===== src/rtl/pipe_hazard_ctrl.sv =====
// Hazard and stall sequencer for the pipelined RISC-V core: resolves cache misses,
// taken branches/jumps and load-use hazards, and counts stalled cycles.
module pipe_hazard_ctrl #(
    parameter int MISS_SRCS   = 2,
    parameter int FLUSH_SLOTS = 1,
    parameter int LOAD_USE_EN = 1,
    parameter int CNT_W       = 16
) (
    input  logic                 clk,
    input  logic                 rst_n,
    input  logic [31:0]          id_instr,
    input  logic                 id_valid,
    input  logic                 ex_valid,
    input  logic                 ex_is_load,
    input  logic [4:0]           ex_rd,
    input  logic                 br_taken,
    input  logic [MISS_SRCS-1:0] miss,
    input  logic [MISS_SRCS-1:0] fill_done,
    output logic                 pc_en,
    output logic                 if_id_en,
    output logic                 if_id_flush,
    output logic                 id_ex_en,
    output logic                 id_ex_flush,
    output logic                 miss_busy,
    output logic [MISS_SRCS-1:0] pending,
    output logic [CNT_W-1:0]     stall_cnt
);

    typedef enum logic [1:0] {RUN, MISS_WAIT, FLUSH} state_t;

    localparam logic [6:0] OP_REG    = 7'b0110011;
    localparam logic [6:0] OP_IMM    = 7'b0010011;
    localparam logic [6:0] OP_LOAD   = 7'b0000011;
    localparam logic [6:0] OP_BRANCH = 7'b1100011;
    localparam logic [6:0] OP_STORE  = 7'b0100011;
    localparam logic [6:0] OP_JALR   = 7'b1100111;
    localparam logic [1:0] FLUSH_INIT = 2'(FLUSH_SLOTS - 2);

    state_t               state_reg, state_next;
    logic [MISS_SRCS-1:0] pending_reg, pending_next;
    logic [1:0]           flush_left_reg, flush_left_next;
    logic [CNT_W-1:0]     stall_cnt_reg;

    logic       pc_en_int, if_id_en_int, id_ex_en_int;
    logic       if_id_flush_int, id_ex_flush_int;
    logic [6:0] opcode;
    logic [4:0] rs1, rs2;
    logic       rs1_used, rs2_used, load_use;

    assign opcode = id_instr[6:0];
    assign rs1    = id_instr[19:15];
    assign rs2    = id_instr[24:20];

    assign rs1_used = (opcode == OP_REG) || (opcode == OP_IMM) || (opcode == OP_LOAD) ||
                      (opcode == OP_BRANCH) || (opcode == OP_STORE) || (opcode == OP_JALR);
    assign rs2_used = (opcode == OP_REG) || (opcode == OP_BRANCH) || (opcode == OP_STORE);

    assign load_use = (LOAD_USE_EN != 0) && id_valid && ex_valid && ex_is_load &&
                      (ex_rd != 5'd0) &&
                      ((rs1_used && (rs1 == ex_rd)) || (rs2_used && (rs2 == ex_rd)));

    always_comb begin
        state_next      = state_reg;
        pending_next    = pending_reg;
        flush_left_next = flush_left_reg;
        pc_en_int       = 1'b1;
        if_id_en_int    = 1'b1;
        id_ex_en_int    = 1'b1;
        if_id_flush_int = 1'b0;
        id_ex_flush_int = 1'b0;
        case (state_reg)
            RUN: begin
                if (|miss) begin
                    pc_en_int    = 1'b0;
                    if_id_en_int = 1'b0;
                    id_ex_en_int = 1'b0;
                    pending_next = miss;
                    state_next   = MISS_WAIT;
                end else if (br_taken) begin
                    if_id_flush_int = 1'b1;
                    id_ex_flush_int = 1'b1;
                    if (FLUSH_SLOTS > 1) begin
                        flush_left_next = FLUSH_INIT;
                        state_next      = FLUSH;
                    end
                end else if (load_use) begin
                    pc_en_int       = 1'b0;
                    if_id_en_int    = 1'b0;
                    id_ex_flush_int = 1'b1;
                end
            end
            MISS_WAIT: begin
                // EX is frozen here, so a held br_taken is serviced once back in RUN
                pc_en_int    = 1'b0;
                if_id_en_int = 1'b0;
                id_ex_en_int = 1'b0;
                pending_next = (pending_reg | miss) & ~fill_done;
                if (pending_next == '0) begin
                    state_next = RUN;
                end
            end
            FLUSH: begin
                if (|miss) begin
                    pc_en_int    = 1'b0;
                    if_id_en_int = 1'b0;
                    id_ex_en_int = 1'b0;
                    pending_next = miss;
                    state_next   = MISS_WAIT;
                end else begin
                    if_id_flush_int = 1'b1;
                    if (flush_left_reg == 2'd0) begin
                        state_next = RUN;
                    end else begin
                        flush_left_next = flush_left_reg - 2'd1;
                    end
                end
            end
            default: begin
                state_next = RUN;
            end
        endcase
    end

    always_ff @(posedge clk or negedge rst_n) begin
        if (!rst_n) begin
            state_reg      <= RUN;
            pending_reg    <= '0;
            flush_left_reg <= 2'd0;
        end else begin
            state_reg      <= state_next;
            pending_reg    <= pending_next;
            flush_left_reg <= flush_left_next;
        end
    end

    always_ff @(posedge clk or negedge rst_n) begin
        if (!rst_n) begin
            stall_cnt_reg <= '0;
        end else if (!pc_en_int && (stall_cnt_reg != {CNT_W{1'b1}})) begin
            stall_cnt_reg <= stall_cnt_reg + 1'b1;
        end
    end

    // Reset overrides the pipeline controls so nothing advances while rst_n is low
    assign pc_en       = rst_n & pc_en_int;
    assign if_id_en    = rst_n & if_id_en_int;
    assign id_ex_en    = rst_n & id_ex_en_int;
    assign if_id_flush = ~rst_n | if_id_flush_int;
    assign id_ex_flush = ~rst_n | id_ex_flush_int;
    assign miss_busy   = rst_n & (state_reg == MISS_WAIT);
    assign pending     = rst_n ? pending_reg : '0;
    assign stall_cnt   = stall_cnt_reg;

endmodule


===== config.mk =====
export PLATFORM = asap7
export DESIGN_NAME = pipe_hazard_ctrl
export DESIGN_NICKNAME = d
export VERILOG_FILES = /design/src/rtl/pipe_hazard_ctrl.sv
export SDC_FILE = /design/constraint.sdc
export NUM_CORES = 1
export LEC_CHECK = 0
export BUFFER_PORTS_ARGS = -buffer_cell BUFx2_ASAP7_75t_R
export CORE_MARGIN = 2.5
export CORE_UTILIZATION = 30
export CORNER = BC
export CTS_BUF_LIST = BUFx16f_ASAP7_75t_R
export CTS_CLUSTER_DIAMETER = 8
export DETAILED_ROUTE_END_ITERATION = 7
export GPL_TIMING_DRIVEN = 0
export MAX_ROUTING_LAYER = M5
export PLACE_DENSITY = 0.67
export SLEW_MARGIN = 20
export SYNTH_ARGS = -nofsm -noshare
export SYNTH_HDL_FRONTEND = slang
export SYNTH_SLANG_ARGS = --single-unit

===== constraint.sdc =====
# times in ps, capacitances in fF
create_clock -name clk -period 290 [get_ports clk]
set_input_delay 58 -clock clk [delete_from_list [all_inputs] [get_ports clk]]
set_output_delay 58 -clock clk [all_outputs]
set_load 1 [all_outputs]

After elaboration in Yosys (flattened, before gate mapping)
Cells that the tools add are included.
Word-level totals
  bits in writable memories: 0
  bits in registers: 22
  bits of input ports: 47
  memory bits (read-only): 0
  latch bits: 0
  memories: 0
Cells by class
  bitwise gates (word level): 11
  add/subtract/negate cells: 2
  magnitude comparators: 0
  shift operators: 0
  multipliers: 0
  divide/modulo/power cells: 0
  eq/ne operators: 15
  reductions and logical operators: 26
  muxes and demuxes: 21
Operator list (count)
  $add A16 B1 Y16 const B: 1
  $ne A16 B16 Y1 const B: 1
  $eq A7 B6 Y1 const B: 2
  $eq A7 B7 Y1 const B: 2
  $mux W2: 6
  $eq A5 B5 Y1: 2
  $mux W1: 10
  $logic_or A1 B1 Y1: 8
  $eq A7 B2 Y1 const B: 1
  $eq A7 B5 Y1 const B: 1
  $logic_and A1 B1 Y1: 7
  $logic_not A2 Y1: 3
  $pmux W2 S3: 1
  $reduce_and A3 Y1: 2
  $reduce_bool A5 Y1: 1
  $ne A2 B2 Y1 const B: 2
  $pmux W1 S2: 2
  $pmux W2 S2: 1
  $reduce_or A2 Y1: 2
  $and A1 B1 Y1: 3
  $ne A3 B3 Y1 const B: 1
  $not A1 Y1: 3
  $pmux W1 S3: 1
  $and A2 B2 Y2: 1
  other kinds (10): 11

Longest topological paths before layout
Gate-level depths: netlist of the first run.
  depth in word-level cells: 15
  gate-level depth with buffers: 8
  depth with buffers taken out: 7

Least setup slack after synthesis of the first run
No wires, ideal clock.
  kind: reg-to-reg
  start: register stall_cnt_reg[1], in the netlist stall_cnt[1]
  end: register stall_cnt_reg[2], in the netlist stall_cnt[2]
  path buffers: 1
  arrival time: 244.3 ps
  stages on the path, launching flop included: 9
  library setup time: 15.3 ps
  setup slack: 30.4 ps
  cell sequence: DFFASRHQNx1 > OR5x1 > OR4x2 > OR4x1 > NOR3x1 > AO21x2 > BUFx6f > OR3x2 > XNOR2x1
Between the ends
  cells in the longest elaborated chain, start to end: 2
  elaborated cells on any way between the ends: 3
RTL lines
  start: declaration: RTL line 42  | logic [CNT_W-1:0] stall_cnt_reg;
  start signal: assignment: RTL line 140  | stall_cnt_reg <= stall_cnt_reg + 1'b1;
  branches (longest 2 deep; another with $add A16 B1 Y16)
Parallel ways; which one is timed is not known.
A chain may end at the register's enable or synchronous reset.

Worst setup path after layout of the first run
  start: input ex_rd[4]
  end: output pc_en
Between the ends
  cells in the longest elaborated chain, start to end: 9
  elaborated cells on any way between the ends: 13
RTL lines
  start: declaration: RTL line 15  | input logic [4:0] ex_rd,
  $eq A5 B5 Y1: RTL line 60  | ((rs1_used && (rs1 == ex_rd)) || (rs2_used && (rs2 == ex_rd)));
  $logic_and A1 B1 Y1: RTL line 60
  $logic_or A1 B1 Y1: RTL line 60
  $logic_and A1 B1 Y1 (*): RTL line 59  | (ex_rd != 5'd0) &&
  $mux W1 (*): RTL line 86  | end else if (load_use) begin
  $mux W1 (*): RTL line 79  | end else if (br_taken) begin
  $mux W1 (*): RTL line 73  | if (|miss) begin
  $pmux W1 S3 (*): RTL line 71  | case (state_reg)
  $and A1 B1 Y1 (*): RTL line 145  | assign pc_en = rst_n & pc_en_int;
  end: declaration: RTL line 19  | output logic pc_en,
Mark *: on every way between the ends. The rest lies on a longest branch, timed or not.

==> impl_metrics.toml, run 1 <==
[outcome]
status = "finished, final reports clean"

[layout]
mostFrequentLayoutCells = "56 x BUFx2, 24 x INVx1, 19 x DFFASRHQNx1, 19 x TIEHIx1, 9 x XNOR2x2"
largest_register_ffs = 16
fillers = 312
syn2layout_area_growth_pct = 41.09
final_cells = 257
stdcell_area_sq_um = 25.53
fin_util_pct = 43.73
final_common_cell = "BUFx2"
drive_gt1_share_pct = 48.26
nets = 249
n_antenna_cell = 0

[synthesis]
postSynthCellCount = 124
synth_fa_ha_area_share_pct = 0
yosysSeqAreaShare_pct = 39.81
synth_xor_area_share_pct = 19.10
synth_compound_area_share_pct = 11.12
syn-cell-area_sq_um = 18.09
ys.flop_type = "DFFASRHQNx1"
synthDistinctLibCells = 27
ys_ff_latch = 19
yosys.area_share.simple_pct = 22.48
synth_warnings = 1
synth_comb_area_leader = "simple AND/OR/NAND/NOR gates"
syn_area_per_cell_sq_um = 0.1459
synthArstFlopShare_pct = 100.0

[cts]
cts_tree = "built"
cts_resized = 0
path_clk_slew_ps = 8
clock_latency_ps = 28
cts_buffer_depth = 2
cts_num_sinks = 19
postCtsSetupBuffers = 0
cts.htree.levels = 1
cts-buffers-inserted = 3
cts_root_buf = "BUFx16f"
postCtsHoldBufs = 0

[power]
vdd_drop_max_uv = 4658
power_density_nw_per_um2 = 21280
p_clk_share_pct = 24.6
power_mw = 0.5432
power_frac_comb_pct = 39.2
pwr-share-seq_pct = 36.2
switching_share_pct = 31.30
p_leak_nw = 14.57
intPower_mw = 0.3732
p_sw_mw = 0.1700

[setup_path]
endpoint_kind = "output port"
critPathTopFamily = "simple AND/OR/NAND/NOR gates"
crit_path_top_delay_cell = "OR5x1"
criticalPathCategory = "in2out"
crit_chain = "BUFx2 > XOR2x2 > OR4x1 > OR5x1 > AO211x2 > AND2x2 > BUFx2 > BUFx2"
path_buf_inv = 3
crit_fanout = 3
critPathMaxStageDelay_ps = 39
required_ps = 232
crit_top_cell = "BUFx2"
critPathArrivalTime_ps = 219
cp-start-kind = "input pin"

[timing]
drv_slew = 0
rsz0062_at_grt = "no"
post-route-period-util_pct = 95.61
finalCriticalPeriod_ps = 277.3
worst_pin_slew_ps = 67.29
finalSetupTns_ps = 0
setup_viol = 0
fmax_mhz = 3607
slew_headroom_pct = 78.97
skew_ps = 1.305
hold_violations = 0
timing.final.ws_setup_ps = 12.73
holdWs_ps = 36.80

[global_route]
grt_usage_pct = 4.277
grt_pass1_vias = 1319
grt_start_max_net_pins = 23
grt_pass1_wl_microns = 674
grt_overflow = 0

[floorplanning]
dieArea_sq_um = 163.0
ioPinCount = 71
start_util_pct = 30.99
placementRows = 28
core_region_area_sq_um = 58.38
dieHeight_microns = 12.77
die_w_microns = 12.77

[placed_design]
gp_congestion = 0.5443
post_dp_cell_area_sq_um = 24.52
hpwl_microns = 382.9
dp_slack_ps = 10.82
dpl.cell_count = 253
io_buffers = 55

[route]
drt-total-wl_microns = 437
ant_nets = 0
wl_per_cell_microns = 1.700
initialDrtViolationCount = 14
num_vias = 1355
drtPass1Iterations = 3
route.detailed.drc = 0
vias_per_cell = 5.272

[run]
maxCapViolCount = 0

[hold_path]
hp-class = "in2reg"
[final timing paths]
check,from,to,slack [ps],cells after the start
hold reg to reg,stall_cnt[15]$_DFFE_PN0P_,stall_cnt[15]$_DFFE_PN0P_,43,1
setup reg to reg,stall_cnt[1]$_DFFE_PN0P_,stall_cnt[10]$_DFFE_PN0P_,15,8
hold / removal,fill_done[0],pending_reg[0]$_DFFE_PN0P_,37,2
min in group asynchronous,rst_n,stall_cnt[3]$_DFFE_PN0P_,39,1
max in group asynchronous,rst_n,stall_cnt[15]$_DFFE_PN0P_,236,1
setup / recovery,ex_rd[4],pc_en,13,8
[layout make-up]
type                    count  area (sq um)  area share (%)
plain buffers               3        0.3062           1.199
clock buffers               3        0.9623           3.769
clock inverters             1       0.04374          0.1713
inverters                  23         1.006           3.941
multi-input cells          78         9.535           37.35
flip-flops and latches     19         7.203           28.21
well taps                  56         1.633           6.396
tie cells                  19        0.8311           3.255
repair buffers             55         4.010           15.71
[cell families after synthesis]
family,Yosys count
XOR/XNOR,21
other,1
flip-flops,19
buffers and inverters,26
AND/OR/NAND/NOR,39
AO/OA/AOI/OAI,18
[metal layers]
metal / GRT usage, % / part of all wire, % / up-vias / routed length, microns
M6: - / 0 / 0 / 0
M3: 6.211 / 45 / 76 / 195
M5: 2.490 / 12 / 0 / 54
M4: 2.032 / 11 / 44 / 49
M7: - / 0 / - / 0
M2: 5.553 / 32 / 697 / 138
M1: - / - / 538 / -
[power by group through the flow]
stage                     Combinational [mW]  Sequential [mW]  Clock [mW]
after CTS                              0.218            0.196       0.135
after global placement                 0.216            0.197           0
after floorplan                        0.150            0.191           0
final                                  0.213            0.197       0.133
after global routing                   0.227            0.199       0.138
after detailed placement               0.218            0.197           0
[Yosys cell counts (all sizes together) (3+ instances only)]
master     number  share of area [%]
OAI21           4                2.6
BUF             3                1.7
XNOR2          15                 14
AND2            8                3.9
NOR2            3                1.5
DFFASRHQN      19                 40
XOR2            6                5.3
OR5             5                3.2
AO21            9                4.4
AND3            3                1.5
NAND2           4                1.9
INV            23                5.6
OR4             9                5.6
OR3             4                2.6
Power figures use the tool's default switching activity.
==> run 2, diff against run 1 <==
Clock period 290 ps to 285 ps, I/O delays scaled along.
==> run 2 against run 1 <==
Net effect:
- non-clock buffer count increased by 1
- largest cell class unchanged
- routed wire length decreased by 0.23%
- global-route usage unchanged
==> impl_metrics.toml, run 2 (synthesized netlist as in run 1, its figures left out) <==
[hold_path]
hold-path-endpoint = "pending_reg[0]$_DFFE_PN0P_"
hold_path_depth = 2
hold_path.startpoint = "fill_done[0]"
hp-class = "in2reg"

[timing]
timing.final.ws_setup_ps = 9.735
post-route-period-util_pct = 96.58
setup_viol = 0
worst_pin_slew_ps = 67.40
hold_violations = 0
slew_headroom_pct = 78.94
finalCriticalPeriod_ps = 275.3
rsz0062_at_grt = "no"
skew_ps = 1.191
fmax_mhz = 3633
drv_slew = 0
finalSetupTns_ps = 0

[setup_path]
r2r_start = "stall_cnt[1]$_DFFE_PN0P_"
endpoint_kind = "output port"
crit_chain = "BUFx2 > XOR2x2 > OR4x1 > OR5x1 > AO211x2 > AND2x2 > BUFx2 > BUFx2"
crit_path_top_delay_cell = "OR5x1"
cp-start-kind = "input pin"
crit_top_cell = "BUFx2"
reg2reg_slack_ps = 10
critPathTopFamily = "simple AND/OR/NAND/NOR gates"
critPathMaxStageDelay_ps = 39
r2r-end = "stall_cnt[10]$_DFFE_PN0P_"
criticalPathCategory = "in2out"
required_ps = 228
critPathArrivalTime_ps = 218
path_buf_inv = 3
reg2reg_depth = 8
crit_fanout = 3

[cts]
cts.htree.levels = 1
postCtsHoldBufs = 0
cts_root_buf = "BUFx16f"
cts_tree = "built"
clock_latency_ps = 28
postCtsSetupBuffers = 0
cts_num_sinks = 19
path_clk_slew_ps = 8
cts_buffer_depth = 2
cts_resized = 0
cts-buffers-inserted = 3

[layout]
area.sequential_sq_um = 7.203
nets = 250
multi_input_area_sq_um = 9.535
n_antenna_cell = 0
largest_register_ffs = 16
final_cells = 258
mostFrequentLayoutCells = "56 x BUFx2, 24 x INVx1, 19 x DFFASRHQNx1, 19 x TIEHIx1, 9 x XNOR2x2"
fillers = 312
final_common_cell = "BUFx2"
fin_util_pct = 43.88
drive_gt1_share_pct = 48.51
syn2layout_area_growth_pct = 41.58

[placed_design]
dpl.cell_count = 253
dp_slack_ps = 6.818
gp_congestion = 0.5443
io_buffers = 55
hpwl_microns = 382.9

[power]
pwr-share-seq_pct = 35.8
power_frac_comb_pct = 39.8
power_density_nw_per_um2 = 21720
vdd_drop_max_uv = 4743
intPower_mw = 0.3830
p_clk_share_pct = 24.4
p_sw_mw = 0.1734
switching_share_pct = 31.16
p_leak_nw = 14.64
power_mw = 0.5564

[route]
initialDrtViolationCount = 14
route.detailed.drc = 0
wl_m3_microns = 194
wl_m4_microns = 49
wl_per_cell_microns = 1.690
drtPass1Iterations = 3
num_vias = 1342
ant_nets = 0
wl_m2_microns = 138
drt-total-wl_microns = 436
vias_per_cell = 5.202

[floorplanning]
dieArea_sq_um = 163.0
placementRows = 28
ioPinCount = 71
start_util_pct = 30.99
die_w_microns = 12.77
core_region_area_sq_um = 58.38
dieHeight_microns = 12.77

[global_route]
grt_start_max_net_pins = 23
grt_pass1_wl_microns = 674
grt_overflow = 0
grt_usage_pct = 4.277
grt_pass1_vias = 1319

[outcome]
status = "finished, final reports clean"

[run]
maxCapViolCount = 0
## run 2: final cells by class
| type | count | share of cell area, % |
|---|---|---|
| repair buffers | 56 | 15.99 |
| inverters | 23 | 3.927 |
| flip-flops and latches | 19 | 28.12 |
| plain buffers | 3 | 1.195 |
| well taps | 56 | 6.374 |
| clock inverters | 1 | 0.1707 |
| tie cells | 19 | 3.244 |
| clock buffers | 3 | 3.756 |
| multi-input cells | 78 | 37.22 |
## run 2: worst reg2reg max path, stage by stage, from the launching register on
cell and delay (ps):
DFFASRHQNx1 55, OR5x1 47, OR4x2 43, OR4x1 34, NOR3x1 11, AO21x2 19, BUFx6f 19, OR4x2 17
XNOR2x1 15
## run 2: worst max-delay path by stage
stage	startpoint	to	slack [ps]	cells past startpoint
2_1_floorplan	stall_cnt[1]$_DFFE_PN0P_	stall_cnt[2]$_DFFE_PN0P_	25	8
3_3_place_gp	ex_rd[4]	stall_cnt[3]$_DFFE_PN0P_	7	9
3_5_place_dp	ex_rd[4]	stall_cnt[13]$_DFFE_PN0P_	7	9
4_1_cts	ex_rd[4]	pc_en	9	8
5_1_grt	stall_cnt[1]$_DFFE_PN0P_	stall_cnt[7]$_DFFE_PN0P_	1	8
6_report	ex_rd[4]	pc_en	10	8
## run 2: layer usage
layer	vias up	track usage (%)	share of wire, %
M1	541	-	-
M2	682	5.553	32
M3	75	6.211	44
M4	44	2.032	11
M5	0	2.490	12
M6	0	-	0
M7	-	-	0
## run 2: power groups by stage
stage	clock network [mW]	registers [mW]	logic (mW)
after floorplan	0	0.195	0.152
after global placement	0	0.200	0.219
after detailed placement	0	0.201	0.222
after CTS	0.137	0.200	0.222
after global routing	0.141	0.202	0.236
final	0.136	0.199	0.222
## run 2: metrics by stage
step / hold WS (ps) / area, sq um
floorplan: 40.10 / 18.88
global placement: 41.96 / 24.52
detailed placement: 43.15 / 24.52
CTS: 35.11 / 25.53
global route: 34.62 / 25.62
finish: 35.81 / 25.62
==> run 3, diff against run 2 <==
Settings changed: CELL_PAD_IN_SITES_DETAIL_PLACEMENT set to 1, CELL_PAD_IN_SITES_GLOBAL_PLACEMENT set to 2, CORE_UTILIZATION 30 to 28, PLACE_DENSITY 0.67 to 0.9.
==> run 3 against run 2 <==
Net effect:
- first-iteration DRC count up 110%
- global-route usage increased by 0.21 points
- clock power is essentially flat
- final cell count rose by 1.2%
- worst hold slack lost 1.8 ps
- clock-buffer cell count did not move
- critical endpoint is now stall_cnt[2]$_DFFE_PN0P_
- register-to-register slack worse by 2 ps
- core utilization decreased by 2.7 points
==> impl_metrics.toml, run 3 (synthesized netlist as in run 1, its figures left out) <==
[placed_design]
gp_congestion = 0.5611
io_buffers = 55
dpl.cell_count = 255
hpwl_microns = 409.2
dp_slack_ps = 6.668

[power]
power_frac_comb_pct = 40.7
pwr-share-seq_pct = 35.0
switching_share_pct = 31.48
intPower_mw = 0.3861
power_mw = 0.5635
power_density_nw_per_um2 = 21870
p_leak_nw = 14.70
vdd_drop_max_uv = 4707
p_sw_mw = 0.1774
p_clk_share_pct = 24.3

[setup_path]
crit_path_start = "stall_cnt[1]$_DFFE_PN0P_"
crit_fanout = 10
reg2reg_depth = 8
cp-start-kind = "register"
criticalPathCategory = "reg2reg"
endpoint_kind = "register"
critPathArrivalTime_ps = 292
r2r-end = "stall_cnt[2]$_DFFE_PN0P_"
r2r_start = "stall_cnt[1]$_DFFE_PN0P_"
crit_path_end = "stall_cnt[2]$_DFFE_PN0P_"
required_ps = 300
reg2reg_slack_ps = 8

[floorplanning]
dieHeight_microns = 13.04
dieArea_sq_um = 170.0
core_region_area_sq_um = 62.58
ioPinCount = 71
placementRows = 29
die_w_microns = 13.04
start_util_pct = 28.91

[timing]
fmax_mhz = 3606
skew_ps = 2.517
hold_violations = 0
timing.final.ws_setup_ps = 7.650
finalSetupTns_ps = 0
drv_slew = 0
rsz0062_at_grt = "no"
slew_headroom_pct = 78.07
post-route-period-util_pct = 97.32
worst_pin_slew_ps = 70.19
finalCriticalPeriod_ps = 277.3
setup_viol = 0

[route]
ant_nets = 0
vias_per_cell = 5.257
route.detailed.drc = 0
drt-total-wl_microns = 476
wl_m4_microns = 77
num_vias = 1372
wl_m2_microns = 147
highest_layer = "M5"
initialDrtViolationCount = 29
wl_m3_microns = 204
drtPass1Iterations = 3
wl_per_cell_microns = 1.824

[outcome]
status = "finished, final reports clean"

[cts]
cts-buffers-inserted = 3
postCtsHoldBufs = 0
path_clk_slew_ps = 10
cts_buffer_depth = 2
cts_tree = "built"
cts_num_sinks = 19
cts_root_buf = "BUFx16f"
clock_latency_ps = 29
cts.htree.levels = 1

[layout]
drive_gt1_share_pct = 48.77
final_common_cell = "BUFx2"
final_cells = 261
largest_register_ffs = 16
syn2layout_area_growth_pct = 42.38
mostFrequentLayoutCells = "56 x BUFx2, 24 x INVx1, 19 x DFFASRHQNx1, 19 x TIEHIx1, 9 x XNOR2x2"
fillers = 437
n_antenna_cell = 0
nets = 251
area.sequential_sq_um = 7.203
multi_input_area_sq_um = 9.535

[global_route]
grt_pass1_vias = 1414
grt_usage_pct = 4.489
grt_pass1_wl_microns = 723
grt_start_max_net_pins = 23
grt_overflow = 0

[hold_path]
hp-class = "in2reg"

[run]
maxCapViolCount = 0
## run 3: cell types whose count changed in the layout (fill, tap and decap cells not counted), sizes merged
| cell | previous run | this run |
|---|---|---|
| BUF | 62 | 63 |
## run 3: area by class of cell
class	count	share of cell area [%]
buffer	3	1.188
clock buffer	3	3.735
tap	58	6.565
clock inverter	1	0.1698
multi-input combinational	78	37.01
timing repair buffer	57	16.24
sequential	19	27.96
inverter	23	3.905
tie	19	3.226
## run 3: critical path, cell delays in order, from the launching register on
cell and delay, ps:
DFFASRHQNx1 55, OR5x1 47, OR4x2 43, OR4x1 34, NOR3x1 11, AO21x2 19, BUFx6f 19, OR3x2 17
XNOR2x1 16
## run 3: what timing repair did
item                                    CTS  global route
endpoints found under the setup margin    0             1
setup buffers                             0             2
resized for setup                         0             0
## run 3: per-stage QoR
step / hold slack [ps] / utilization [%] / area (sq um)
after floorplan: 40.10 / - / 18.88
after CTS: 34.80 / 40.89 / 25.59
final: 33.97 / 41.17 / 25.76
after detailed placement: 42.57 / 39.28 / 24.58
after global routing: 33.68 / 41.17 / 25.76
after global placement: 42.12 / 39.28 / 24.58
## run 3: power by group through the flow
stage               combinational [mW]  clock (mW)  sequential [mW]
finish                           0.229       0.137            0.197
global route                     0.243       0.141            0.201
CTS                              0.225       0.138            0.200
detailed placement               0.224           0            0.201
global placement                 0.220           0            0.201
floorplan                        0.152           0            0.195
## run 3: metal layers
metal,vias up,global-route usage (%)
M4,36,3.012
M5,0,2.249
M6,0,-
M7,-,-
M3,79,6.190
M1,539,-
M2,718,5.745
## run 3: worst min-delay path by stage
stage,depth (start not counted),startpoint,slack (ps),endpoint
4_1_cts,2,fill_done[0],35,pending_reg[0]$_DFFE_PN0P_
2_1_floorplan,0,rst_n,40,pending_reg[0]$_DFFE_PN0P_
6_report,2,fill_done[0],34,pending_reg[0]$_DFFE_PN0P_
5_1_grt,2,fill_done[0],34,pending_reg[0]$_DFFE_PN0P_
3_3_place_gp,1,stall_cnt[15]$_DFFE_PN0P_,42,stall_cnt[15]$_DFFE_PN0P_
3_5_place_dp,1,stall_cnt[15]$_DFFE_PN0P_,43,stall_cnt[15]$_DFFE_PN0P_
